--- src/rtl/pc_update_ctrl.sv ---
// PC update sequencer: drives the PC-source mux select and the PC/EPC/MDR
// strobes for sequential, branch, jump, rte and exception requests.
// Ports:
//   clk, reset                 clock, synchronous active-high reset
//   start, req_kind            one-cycle request pulse and its kind
//   cond_true, exc_code        branch condition / exception cause, taken with start
//   mux_pc_source_control      PC source select (ULA/AluOut/concat/MDR/EPC)
//   pc_write, epc_write        PC and EPC load strobes
//   ula_sub_four               ask the ULA for PC-4 (EPC input)
//   mem_read, exc_mem_addr     handler byte fetch
//   mdr_load                   MDR load strobe
//   busy, done                 sequencer activity and completion pulse
module pc_update_ctrl #(
    parameter int          MEM_LATENCY  = 2,
    parameter logic [31:0] EXC_VEC_BASE = 32'd253
) (
    input  logic        clk,
    input  logic        reset,
    input  logic        start,
    input  logic [2:0]  req_kind,
    input  logic        cond_true,
    input  logic [1:0]  exc_code,
    output logic [2:0]  mux_pc_source_control,
    output logic        pc_write,
    output logic        epc_write,
    output logic        ula_sub_four,
    output logic        mem_read,
    output logic [31:0] exc_mem_addr,
    output logic        mdr_load,
    output logic        busy,
    output logic        done
);

    localparam logic [2:0] S_IDLE    = 3'd0;
    localparam logic [2:0] S_WRITE   = 3'd1;
    localparam logic [2:0] S_EXC_EPC = 3'd2;
    localparam logic [2:0] S_EXC_RD  = 3'd3;
    localparam logic [2:0] S_EXC_MDR = 3'd4;
    localparam logic [2:0] S_EXC_PC  = 3'd5;

    localparam logic [2:0] K_SEQ    = 3'b000;
    localparam logic [2:0] K_BRANCH = 3'b001;
    localparam logic [2:0] K_JUMP   = 3'b010;
    localparam logic [2:0] K_RTE    = 3'b011;
    localparam logic [2:0] K_EXC    = 3'b100;

    localparam int CW = (MEM_LATENCY < 2) ? 1 : $clog2(MEM_LATENCY + 1);

    logic [2:0]    state_q, state_d;
    logic [2:0]    kind_q, kind_d;
    logic          cond_q, cond_d;
    logic [1:0]    code_q, code_d;
    logic [CW-1:0] cnt_q, cnt_d;

    always_ff @(posedge clk) begin
        if (reset) begin
            state_q <= S_IDLE;
            kind_q  <= K_SEQ;
            cond_q  <= 1'b0;
            code_q  <= 2'd0;
            cnt_q   <= '0;
        end else begin
            state_q <= state_d;
            kind_q  <= kind_d;
            cond_q  <= cond_d;
            code_q  <= code_d;
            cnt_q   <= cnt_d;
        end
    end

    always_comb begin
        state_d = state_q;
        kind_d  = kind_q;
        cond_d  = cond_q;
        code_d  = code_q;
        cnt_d   = cnt_q;
        case (state_q)
            S_IDLE: begin
                if (start) begin
                    kind_d = req_kind;
                    cond_d = cond_true;
                    // Kinds 101-111 and cause 11 fall back to the
                    // bad-opcode handler (code 0).
                    if (req_kind == K_EXC && exc_code != 2'b11)
                        code_d = exc_code;
                    else
                        code_d = 2'd0;
                    state_d = req_kind[2] ? S_EXC_EPC : S_WRITE;
                end
            end
            S_WRITE:   state_d = S_IDLE;
            S_EXC_EPC: begin
                cnt_d   = CW'(MEM_LATENCY);
                state_d = S_EXC_RD;
            end
            S_EXC_RD: begin
                if (cnt_q <= CW'(1))
                    state_d = S_EXC_MDR;
                else
                    cnt_d = cnt_q - CW'(1);
            end
            S_EXC_MDR: state_d = S_EXC_PC;
            S_EXC_PC:  state_d = S_IDLE;
            default:   state_d = S_IDLE;
        endcase
    end

    always_comb begin
        mux_pc_source_control = 3'b000;
        pc_write              = 1'b0;
        epc_write             = 1'b0;
        ula_sub_four          = 1'b0;
        mem_read              = 1'b0;
        exc_mem_addr          = 32'd0;
        mdr_load              = 1'b0;
        busy                  = (state_q != S_IDLE);
        done                  = 1'b0;
        case (state_q)
            S_WRITE: begin
                done = 1'b1;
                case (kind_q)
                    K_BRANCH: begin
                        mux_pc_source_control = 3'b001;
                        pc_write              = cond_q;
                    end
                    K_JUMP: begin
                        mux_pc_source_control = 3'b010;
                        pc_write              = 1'b1;
                    end
                    K_RTE: begin
                        mux_pc_source_control = 3'b100;
                        pc_write              = 1'b1;
                    end
                    default: begin
                        mux_pc_source_control = 3'b000;
                        pc_write              = 1'b1;
                    end
                endcase
            end
            S_EXC_EPC: begin
                ula_sub_four = 1'b1;
                epc_write    = 1'b1;
            end
            S_EXC_RD: begin
                mem_read     = 1'b1;
                exc_mem_addr = EXC_VEC_BASE + {30'd0, code_q};
            end
            S_EXC_MDR: begin
                mdr_load     = 1'b1;
                exc_mem_addr = EXC_VEC_BASE + {30'd0, code_q};
            end
            S_EXC_PC: begin
                mux_pc_source_control = 3'b011;
                pc_write              = 1'b1;
                done                  = 1'b1;
                exc_mem_addr          = EXC_VEC_BASE + {30'd0, code_q};
            end
            default: ;
        endcase
    end

endmodule

--- config.mk ---
export PLATFORM = asap7
export DESIGN_NAME = pc_update_ctrl
export DESIGN_NICKNAME = d
export VERILOG_FILES = /design/src/rtl/pc_update_ctrl.sv
export SDC_FILE = /design/constraint.sdc
export NUM_CORES = 1
export LEC_CHECK = 0
export BUFFER_PORTS_ARGS = -buffer_cell BUFx2_ASAP7_75t_R
export CAP_MARGIN = 10
export CORE_MARGIN = 1.5
export CORE_UTILIZATION = 48
export CORNER = WC
export CTS_BUF_LIST = BUFx8_ASAP7_75t_R
export CTS_CLUSTER_DIAMETER = 8
export CTS_CLUSTER_SIZE = 40
export DETAILED_ROUTE_END_ITERATION = 8
export PLACE_DENSITY = 0.83
export SLEW_MARGIN = 30
export SYNTH_ARGS = -nofsm -noshare
export SYNTH_HDL_FRONTEND = slang
export SYNTH_SLANG_ARGS = --single-unit
--- constraint.sdc ---
# times in ps, capacitances in fF
create_clock -name clk -period 340 [get_ports clk]
set_input_delay 17 -clock clk [delete_from_list [all_inputs] [get_ports clk]]
set_output_delay 17 -clock clk [all_outputs]
set_load 2 [all_outputs]
==> results.txt, run 1 <==
----------------------------------------------------
[Placement]
  Placed instance area ... 13.6 sq um
  Count of buffers inserted at the top-level ports ... 27
  Sum of net half-perimeters after detailed placement ... 228 microns
  Placer's final routability congestion estimate ... 0.506

[Setup path]
  Critical path class ... flop to output port
  Start of the worst register-to-register path ... state_q[1]$_SDFFE_PP0P_
  Maximum fanout along the worst path ... 6
  Setup crit end kind ... output port
  Setup slack on the worst flop-to-flop path ... 25 ps
  Number of cells on the worst reg-to-reg path ... 6
  Worst path arrival time ... 331 ps
  Worst R2R End ... state_q[0]$_SDFFE_PP0P_
  Crit path launch type ... flop
  Worst path required time ... 323 ps

[CTS]
  Number of sinks driven by the clock tree ... 11
  Count of hold buffers inserted by post-cts repair ... 0
  Later-pin clock latency in the skew report ... 60 ps
  Number of buffers created by CTS ... 3
  H-tree depth ... 1
  CTS tree ... done
  Master cell of the clock root buffer ... BUFx8
  Number of buffers on the longest clock path ... 2
  Clock slew seen by the registers of the worst setup and hold paths ... 17 ps

[STA]
  RSZ-0062 raised after global routing ... true
  Worst-case clock skew ... 1.54 ps
  Final worst path period share ... 1.02
  Final Hold Viols ... 0
  Final Critical Period ... 348 ps
  Setup-failing EPs final ... 7
  Worst setup margin ... -8.21 ps
  Final slew viol count ... 0
  Max Fclk ... 2.87 GHz
  Relative slew slack ... 0.697
  Measured slew at the worst slew-check pin ... 97.0 ps

[Logic synthesis]
  Synth area leader ... DFFHQNx1
  Main synth FF type ... DFFHQNx1
  Register area share after synthesis ... 0.247
  Dominant combinational cell family by area after synthesis ... buffers and inverters
  Cell with the most instances after synthesis ... BUFx2
  Number of different library cells in the post-synthesis netlist ... 24
  Proportion of register bits with asynchronous set or reset after synthesis ... 0
  Synthesized flop and latch total ... 11
  Adder and majority gate portion of the synthesized area ... 0
  Portion of synthesized cell area occupied by the leading cell type ... 0.247
  Top post-synthesis cells by count ... BUFx2 (33), INVx1 (15), DFFHQNx1 (11)
  Compound-cell area share of the yosys netlist ... 0.209
  Synthesized area per cell ... 0.106 sq um
  Number of synthesis warnings ... 1
  Xor-xnor portion of the synthesized cell area ... 0.0124
  Synthesized instance count ... 122
  Ranking of synthesized cells by area ... DFFHQNx1 (25%), BUFx2 (19%), OA211x2 (6.3%)
  Synthesized-area fraction occupied by and/or/nand/nor cells ... 0.199
  Post-Synthesis Cell Area ... 13.0 sq um

[Power]
  Switching part of the total power ... 0.290
  Net switching power ... 0.0318 mW
  Power after layout ... 0.110 mW
  Combinational share of power ... 0.348
  Pwr Density ... 6990 nW/um^2
  Clock Power Share ... 0.314
  Total leakage power ... 221 nW
  Design internal power ... 0.0778 mW
  Maximum VDD drop ... 0.00420 V
  Sequential share of power ... 0.338

[Global routing]
  Global-route wire length before repair ... 430 microns
  Total global routing track utilization ... 0.0488
  Grt ovf ... 0
  Vias in the first global route ... 980
  Pin count of the biggest net entering global routing ... 12

[Drt]
  Total wire length after detailed routing ... 278 microns
  Mean number of vias per cell ... 5.48
  First DRT Iteration DRCs ... 12
  Total vias in the final route ... 998
  Total DRC errors in the routed layout ... 0
  Routed len/inst ... 1.53 microns
  Post-detailed-route count of antenna-violating nets ... 0
  Number of detailed-route iterations in the first pass ... 2

[Status]
  Status ... complete, but fails checks
  Violations in the final reports ... setup timing

[Hold path]
  Hold path startpoint ... cond_true
  Path class of the lowest-slack min-delay path ... input port to flop
  Endpoint with the worst hold slack ... cond_q$_SDFFE_PP0P_
  Worst Hold Depth ... 2

[Floorplanning]
  Core area ... 25.2 sq um
  Effective utilization at floorplan ... 0.514
  Top-level port count ... 51
  Vert. Die Dim ... 8.20 microns
  Standard-cell rows ... 18
  Floorplan die area ... 67.2 sq um
  Die width ... 8.20 microns

[Final layout]
  Number of antenna diodes ... 0
  Area of all placed cells without fillers ... 15.7 sq um
  Ratio of cells with drive above 1 in the final layout ... 0.507
  NumNets Final ... 156
  Total area of multi-input combinational cells ... 5.70 sq um
  Filler instances ... 138
  Sequential standard cell area ... 3.21 sq um
  Area overhead of the layout relative to synthesis ... 21.3%

[Flow run]
  Max-cap violation count ... 0

----------------------------------------------------
## power by group through the flow
stage                     sequential, mW  clock [mW]  combinational (mW)
after CTS                         0.0371      0.0347              0.0364
after detailed placement          0.0378           0              0.0316
after global placement            0.0377           0              0.0311
final                             0.0371      0.0344              0.0382
after floorplan                   0.0371           0              0.0342
after global routing              0.0372      0.0359              0.0400
## worst max-delay path: stages (launching register included)
cell and delay (ps):
DFFHQNx1 97, BUFx3 46, AND2x4 34, OA22x2 54
BUFx3 39
## worst max-delay path by stage
stage                            startpoint                      to  slack (ps)  depth (start not counted)
floorplan           state_q[0]$_SDFFE_PP0P_  code_q[0]$_SDFFE_PP0P_          36                          6
global placement    state_q[1]$_SDFFE_PP0P_   cnt_q[0]$_SDFFE_PP0P_          35                          4
detailed placement  state_q[1]$_SDFFE_PP0P_   cnt_q[0]$_SDFFE_PP0P_          29                          4
CTS                 state_q[2]$_SDFFE_PP0P_         exc_mem_addr[2]          -4                          4
global route        state_q[2]$_SDFFE_PP0P_         exc_mem_addr[2]         -15                          4
finish              state_q[2]$_SDFFE_PP0P_         exc_mem_addr[6]          -8                          4
## sequential cells by signal, summed over array words and instances, names as in the netlist
| register | cells |
|---|---|
| cnt_q | 2 |
| kind_q | 3 |
| state_q | 3 |
| cond_q | 1 |
| code_q | 2 |
## metal layers
layer	GRT usage	vias to the layer above	routed length, microns
M4	0.0387	30	45
M1	-	389	-
M3	0.100	86	129
M7	0	-	0
M6	0	0	0
M2	0.0773	493	82
M5	0.0240	0	20
## cells by family (layout without fill, tap and decap cells)
family          Yosys count  in the layout
buf+inv                  59             61
xor+xnor                  1              1
other cells               1             23
compound gates           22             22
flops                    11             11
simple gates             28             28
## cell type report
class	count	area share
Timing Repair Buffer	41	0.221
Clock inverter	1	0.00278
Tie cell	23	0.0640
Multi-Input combinational cell	51	0.363
Tap cell	36	0.0668
Inverter	16	0.0455
Sequential cell	11	0.204
Clock buffer	3	0.0334
## metrics by stage
stage / cells / TNS (ps) / setup slack (ps) / hold slack [ps] / util
final: 182 / -41.6 / -8.21 / 8.63 / 0.624
after global placement: 167 / 0 / 35.1 / 73.2 / 0.541
after detailed placement: 167 / 0 / 28.8 / 73.5 / 0.541
after CTS: 179 / -13.5 / -3.51 / 8.46 / 0.607
after floorplan: 144 / 0 / 36.0 / 70.5 / -
after global routing: 182 / -93.8 / -15.4 / 9.06 / 0.624
## placed cells by master (no fill, tap or decap), types with 3 or more instances in the layout
| cell | n |
|---|---|
| AND3x1 | 7 |
| BUFx2 | 28 |
| BUFx3 | 8 |
| BUFx6f | 5 |
| BUFx8 | 3 |
| DFFHQNx1 | 11 |
| INVx1 | 16 |
| NAND2x1 | 6 |
| OA211x2 | 7 |
| OA21x2 | 8 |
| TIELOx1 | 23 |
## what timing repair did
action | 4_1_cts | 5_1_grt
endpoints found under the setup margin | 16 | 12
setup buffers | 8 | 3
gates resized for setup | 15 | 5
pin swaps | 1 | 2
hold endpoints to repair | 0 | 0
(Power assumes the default switching activity.)
==> run 2: changes to the inputs <==
--- a/config.mk
+++ b/config.mk
@@ -6,8 +6,10 @@
 export NUM_CORES = 1
 export LEC_CHECK = 0
+export ABC_AREA = 1
 export BUFFER_PORTS_ARGS = -buffer_cell BUFx2_ASAP7_75t_R
 export CAP_MARGIN = 10
+export CORE_ASPECT_RATIO = 1.4
 export CORE_MARGIN = 1.5
-export CORE_UTILIZATION = 48
+export CORE_UTILIZATION = 49
 export CORNER = WC
 export CTS_BUF_LIST = BUFx8_ASAP7_75t_R
@@ -15,5 +17,5 @@
 export CTS_CLUSTER_SIZE = 40
 export DETAILED_ROUTE_END_ITERATION = 8
-export PLACE_DENSITY = 0.83
+export PLACE_DENSITY = 0.84
 export SLEW_MARGIN = 30
 export SYNTH_ARGS = -nofsm -noshare
==> constraint.sdc (replaced) <==
# times in ps, capacitances in fF
create_clock -name clk -period 340 [get_ports clk]
set_input_delay 68 -clock clk [delete_from_list [all_inputs] [get_ports clk]]
set_output_delay 68 -clock clk [all_outputs]
set_load 2 [all_outputs]
==> results.txt, run 2 <==
----------------------------------------------------
[Floorplanning]
  Core area ... 26.0 sq um
  Vert. Die Dim ... 9.16 microns
  Effective utilization at floorplan ... 0.511
  Standard-cell rows ... 22
  Floorplan die area ... 67.8 sq um
  Die width ... 7.40 microns
  Top-level port count ... 51

[Global routing]
  Grt ovf ... 0
  Vias in the first global route ... 1,052
  Pin count of the biggest net entering global routing ... 8
  Global-route wire length before repair ... 475 microns
  Total global routing track utilization ... 0.0569

[STA]
  Final Critical Period ... 421 ps
  Final Hold Viols ... 0
  Setup-failing EPs final ... 24
  Final worst path period share ... 1.24
  RSZ-0062 raised after global routing ... true
  Relative slew slack ... 0.700
  Worst-case clock skew ... 1.33 ps
  Max Fclk ... 2.38 GHz
  Final slew viol count ... 0
  Worst setup margin ... -81.0 ps
  Measured slew at the worst slew-check pin ... 96.0 ps

[Power]
  Total leakage power ... 263 nW
  Clock Power Share ... 0.155
  Design internal power ... 0.135 mW
  Combinational share of power ... 0.632
  Maximum VDD drop ... 0.00576 V
  Pwr Density ... 12,100 nW/um^2
  Net switching power ... 0.0886 mW
  Power after layout ... 0.224 mW
  Sequential share of power ... 0.214
  Switching part of the total power ... 0.395

[Setup path]
  Crit path capture ... exc_mem_addr[0]
  Critical path launch point ... state_q[2]$_SDFFE_PP0P_
  Number of cells on the worst reg-to-reg path ... 10
  Critical path class ... flop to output port
  Start of the worst register-to-register path ... state_q[1]$_SDFFE_PP0P_
  Crit path launch type ... flop
  Worst path arrival time ... 353 ps
  Worst R2R End ... state_q[2]$_SDFFE_PP0P_
  Worst path required time ... 272 ps
  Setup slack on the worst flop-to-flop path ... -14 ps
  Maximum fanout along the worst path ... 3
  Setup crit end kind ... output port

[Logic synthesis]
  Synthesized flop and latch total ... 11
  Register area share after synthesis ... 0.241
  Portion of synthesized cell area occupied by the leading cell type ... 0.241
  Cell with the most instances after synthesis ... BUFx2
  Number of synthesis warnings ... 1
  Ranking of synthesized cells by area ... DFFHQNx1 (24%), BUFx2 (17%), AOI21x1 (13%)
  Synthesized instance count ... 119
  Top post-synthesis cells by count ... BUFx2 (31), AOI21x1 (15), INVx1 (14)
  Main synth FF type ... DFFHQNx1
  Proportion of register bits with asynchronous set or reset after synthesis ... 0
  Synth area leader ... DFFHQNx1
  Synthesized area per cell ... 0.112 sq um
  Number of different library cells in the post-synthesis netlist ... 25
  Post-Synthesis Cell Area ... 13.3 sq um

[Final layout]
  Fraction of the core area covered by cells at the end of the flow ... 0.714
  Area overhead of the layout relative to synthesis ... 39.7%
  NumNets Final ... 172
  Final Non-Filler Cells ... 206
  Number of antenna diodes ... 0
  Ratio of cells with drive above 1 in the final layout ... 0.463
  Highest-count cells in the layout ignoring fill and taps ... TIELOx1 (23), BUFx3 (20), BUFx2 (16)
  Filler instances ... 133
  Leading cell type in the layout, fill and taps excluded ... TIELOx1
  Biggest registers after layout ... kind_q (3), state_q (3)
  Area of all placed cells without fillers ... 18.6 sq um

[CTS]
  CTS tree ... done
  Later-pin clock latency in the skew report ... 60 ps
  H-tree depth ... 1
  Count of hold buffers inserted by post-cts repair ... 0
  Number of sinks driven by the clock tree ... 11
  Master cell of the clock root buffer ... BUFx8
  Number of buffers on the longest clock path ... 2
  Clock slew seen by the registers of the worst setup and hold paths ... 17 ps
  Number of buffers created by CTS ... 3

[Drt]
  First DRT Iteration DRCs ... 29
  Number of detailed-route iterations in the first pass ... 2
  Total wire length after detailed routing ... 299 microns
  Post-detailed-route count of antenna-violating nets ... 0
  Total DRC errors in the routed layout ... 0
  Mean number of vias per cell ... 4.94
  Routed len/inst ... 1.45 microns
  Total vias in the final route ... 1,018

[Placement]
  Placer's final routability congestion estimate ... 0.484
  Sum of net half-perimeters after detailed placement ... 248 microns
  Placed instance area ... 16.4 sq um
  Count of buffers inserted at the top-level ports ... 27
  Setup WS pre-CTS ... -31.6 ps
  Placed Cells ... 195

[Hold path]
  Path class of the lowest-slack min-delay path ... input port to flop

[Status]
  Status ... complete, but fails checks
  Violations in the final reports ... setup timing

[Flow run]
  Max-cap violation count ... 0

----------------------------------------------------
run 2: metrics by stage:
stage	hold WS [ps]	setup TNS, ps
6_report	36.8	-1234
5_1_grt	38.3	-1568
4_1_cts	36.7	-1170
3_5_place_dp	77.3	-288
3_3_place_gp	79.4	-251
2_1_floorplan	74.6	-255
run 2: cell type report:
cell class	count	area, sq um	area share
multi-input cells	57	6.65	0.358
repair buffers	49	4.81	0.259
flip-flops and latches	11	3.21	0.173
well taps	44	1.28	0.0691
inverters	18	1.04	0.0558
tie cells	23	1.01	0.0542
clock buffers	3	0.525	0.0283
clock inverters	1	0.0437	0.00236
run 2: logic make-up after synthesis:
| group | Yosys count | share of synthesized area |
|---|---|---|
| other | 1 | 0.00329 |
| AOI/OAI and AO/OA | 27 | 0.227 |
| xor gates and xnor gates | 1 | 0.0121 |
| buffers and inverters | 50 | 0.260 |
| and+or+nand+nor | 29 | 0.256 |
| DFF | 11 | 0.241 |
run 2: worst min path at each step:
stage | start | endpoint | slack [ps] | cells after the start
finish | reset | code_q[1]$_SDFFE_PP0P_ | 37 | 2
global route | reset | code_q[1]$_SDFFE_PP0P_ | 38 | 2
CTS | reset | code_q[1]$_SDFFE_PP0P_ | 37 | 2
detailed placement | cond_q$_SDFFE_PP0P_ | cond_q$_SDFFE_PP0P_ | 77 | 1
global placement | cond_q$_SDFFE_PP0P_ | cond_q$_SDFFE_PP0P_ | 79 | 1
floorplan | cond_q$_SDFFE_PP0P_ | cond_q$_SDFFE_PP0P_ | 75 | 1
run 2: per-layer routing:
metal / GRT usage / routed length [microns] / up-vias
M1: - / - / 406
M6: 0 / 0 / 0
M2: 0.0863 / 79 / 512
M3: 0.119 / 159 / 68
M7: 0 / 0 / -
M4: 0.0200 / 29 / 32
M5: 0.0500 / 31 / 0
run 2: what timing repair did:
action                     in CTS  in global routing
cloned                          0                  0
setup buffers                   4                  5
gates resized for setup        29                 13
pin swaps                       2                  6
setup endpoints to repair      19                 23
run 2: power groups by stage:
stage          Combinational, mW  Sequential [mW]  Clock [mW]
6_report                   0.142           0.0480      0.0347
5_1_grt                    0.148           0.0485      0.0366
4_1_cts                    0.130           0.0479      0.0348
3_5_place_dp               0.112           0.0498           0
3_3_place_gp               0.110           0.0496           0
2_1_floorplan             0.0849           0.0494           0
run 2: worst max-delay path, cell delays in order, from the launching register on:
cell	delay (ps)
DFFHQNx1	85
BUFx6f	39
INVx8	11
NOR2x2	15
NAND2x2	24
OAI21x1	24
INVx2	20
BUFx6f	28
AOI21x1	13
BUFx3	32
==> run 3: changes to the inputs <==
Settings changed: ABC_AREA 1 to not set, CORE_UTILIZATION 49 to 48, MAX_ROUTING_LAYER set to M5, PLACE_DENSITY 0.84 to 0.83.
==> results.txt, run 3 (same netlist as run 1, synthesis figures left out) <==
----------------------------------------------------
[Placement]
  Count of buffers inserted at the top-level ports ... 27
  Sum of net half-perimeters after detailed placement ... 228 microns
  Placer's final routability congestion estimate ... 0.612
  Placed Cells ... 180

[Floorplanning]
  Die width ... 7.39 microns
  Top-level port count ... 51
  Vert. Die Dim ... 9.15 microns
  Effective utilization at floorplan ... 0.499
  Standard-cell rows ... 22
  Core area ... 26.0 sq um
  Floorplan die area ... 67.6 sq um

[Power]
  Power after layout ... 0.118 mW
  Maximum VDD drop ... 0.00399 V
  Switching part of the total power ... 0.291
  Net switching power ... 0.0344 mW
  Design internal power ... 0.0834 mW
  Combinational share of power ... 0.384
  Clock Power Share ... 0.301
  Total leakage power ... 277 nW
  Sequential share of power ... 0.315
  Pwr Density ... 6770 nW/um^2

[STA]
  Final worst path period share ... 1.18
  Final Critical Period ... 403 ps
  Final Hold Viols ... 0
  Measured slew at the worst slew-check pin ... 106 ps
  Max Fclk ... 2.48 GHz
  Relative slew slack ... 0.669
  Worst setup margin ... -62.8 ps
  RSZ-0062 raised after global routing ... true
  Worst-case clock skew ... 1.28 ps
  Total negative slack for setup checks ... -833 ps
  Final slew viol count ... 0
  Hold Worst Slack ... 59.0 ps
  Setup-failing EPs final ... 19

[Global routing]
  Total global routing track utilization ... 0.0708
  Global-route wire length before repair ... 464 microns
  Grt ovf ... 0
  Vias in the first global route ... 1,045
  Pin count of the biggest net entering global routing ... 12

[Final layout]
  Biggest registers after layout ... kind_q (3), state_q (3)
  Highest-count cells in the layout ignoring fill and taps ... TIELOx1 (23), BUFx2 (22), BUFx6f (15)
  Total area of multi-input combinational cells ... 5.76 sq um
  Number of antenna diodes ... 0
  Area overhead of the layout relative to synthesis ... 34.5%
  Ratio of cells with drive above 1 in the final layout ... 0.558
  Leading cell type in the layout, fill and taps excluded ... TIELOx1
  NumNets Final ... 164
  Filler instances ... 151
  Sequential standard cell area ... 3.21 sq um
  Final Non-Filler Cells ... 198

[Drt]
  Post-detailed-route count of antenna-violating nets ... 0
  Routed len/inst ... 1.56 microns
  Mean number of vias per cell ... 5.35
  WL M3 ... 146 microns
  Number of detailed-route iterations in the first pass ... 4
  Total wire length after detailed routing ... 308 microns
  Total DRC errors in the routed layout ... 0
  Total vias in the final route ... 1,059
  First DRT Iteration DRCs ... 15
  Detailed-routing wirelength on M2 ... 90 microns
  Routed length on M4 ... 40 microns
  Highest metal layer used by the detailed router ... M5

[Setup path]
  Critical-path top delay cell ... DFFHQNx1
  Critical path class ... flop to output port
  Cell family contributing the most delay on the critical path ... flip-flops
  Number of cells on the worst reg-to-reg path ... 5
  Worst path arrival time ... 335 ps
  Ordered cell list for the critical path ... NOR2x1 -> AND2x4 -> OA22x2 -> BUFx3
  Worst R2R End ... code_q[0]$_SDFFE_PP0P_
  Maximum fanout along the worst path ... 6
  Count of buffering cells on the critical path with inverters included ... 1
  Setup crit end kind ... output port
  Crit path launch type ... flop
  Worst path required time ... 272 ps
  Setup slack on the worst flop-to-flop path ... 12 ps
  Max stage delay on crit path ... 105 ps
  Start of the worst register-to-register path ... state_q[2]$_SDFFE_PP0P_

[CTS]
  Clock slew seen by the registers of the worst setup and hold paths ... 18 ps
  Count of hold buffers inserted by post-cts repair ... 0
  Later-pin clock latency in the skew report ... 60 ps
  CTS tree ... done
  Number of sinks driven by the clock tree ... 11
  H-tree depth ... 1
  Number of buffers on the longest clock path ... 2
  Number of buffers created by CTS ... 3
  Master cell of the clock root buffer ... BUFx8

[Hold path]
  Worst Hold Depth ... 2
  Path class of the lowest-slack min-delay path ... input port to flop
  Hold path startpoint ... cond_true
  Endpoint with the worst hold slack ... cond_q$_SDFFE_PP0P_

[Status]
  Violations in the final reports ... setup timing
  Status ... complete, but fails checks

[Flow run]
  Max-cap violation count ... 0

----------------------------------------------------
==> run 3: cell types whose count changed in the layout (fill, tap and decap cells not counted), moves of 4 or more <==
cell | before | now
BUFx2 | 16 | 22
OA211x2 | 0 | 7
BUFx3 | 20 | 12
AOI21x1 | 15 | 1
NAND2x1 | 2 | 6
AND3x1 | 3 | 7
NOR2x2 | 4 | 0
OA21x2 | 3 | 8
NOR2x1 | 6 | 2
OAI21x1 | 6 | 0
NAND2x2 | 4 | 0
==> run 3: timing repair <==
action,CTS,global route
gates resized for setup,32,18
setup buffers,10,6
endpoints found under the setup margin,18,23
pin swaps,2,3
==> run 3: metrics by stage <==
| step | setup WS (ps) | area [sq um] | util |
|---|---|---|---|
| floorplan | 1.50 | 14.0 | - |
| CTS | -52.5 | 16.6 | 0.639 |
| finish | -62.8 | 17.4 | 0.671 |
| global placement | 16.5 | 14.3 | 0.552 |
| detailed placement | 11.3 | 14.3 | 0.552 |
| global route | -69.8 | 17.4 | 0.671 |
==> run 3: final cells by class <==
cell class,count,area share
Multi-Input combinational cell,51,0.330
Timing Repair Buffer,49,0.278
Sequential cell,11,0.184
Tap cell,44,0.0736
Tie cell,23,0.0577
Inverter,16,0.0435
Clock buffer,3,0.0301
Clock inverter,1,0.00334
==> run 3: worst max path at each step <==
stage               slack (ps)               startpoint  depth (start not counted)                     end
finish                     -63  state_q[1]$_SDFFE_PP0P_                          4         exc_mem_addr[5]
global route               -70  state_q[1]$_SDFFE_PP0P_                          4         exc_mem_addr[7]
CTS                        -52  state_q[1]$_SDFFE_PP0P_                          4               epc_write
detailed placement          11  state_q[0]$_SDFFE_PP0P_                          4  kind_q[2]$_SDFFE_PP0P_
global placement            17  state_q[0]$_SDFFE_PP0P_                          4     cond_q$_SDFFE_PP0P_
floorplan                    2  state_q[2]$_SDFFE_PP0P_                          5         exc_mem_addr[3]
==> run 3: worst register-to-register path, stage delays in order (launching register included) <==
cell	delay, ps
DFFHQNx1	94
BUFx6f	37
BUFx6f	28
AND4x2	72
AND3x1	45
AO32x1	36
==> run 3: per-layer routing <==
metal | global-route usage | up-vias
M7 | - | -
M6 | - | 0
M5 | 0.0423 | 0
M4 | 0.0310 | 32
M3 | 0.105 | 89
M2 | 0.0895 | 533
M1 | - | 405
==> run 3: power by group through the flow <==
stage / clock [mW] / sequential, mW / combinational [mW]
CTS: 0.0351 / 0.0371 / 0.0405
finish: 0.0355 / 0.0372 / 0.0453
global route: 0.0366 / 0.0374 / 0.0474
detailed placement: 0 / 0.0379 / 0.0331
floorplan: 0 / 0.0372 / 0.0347
global placement: 0 / 0.0379 / 0.0327
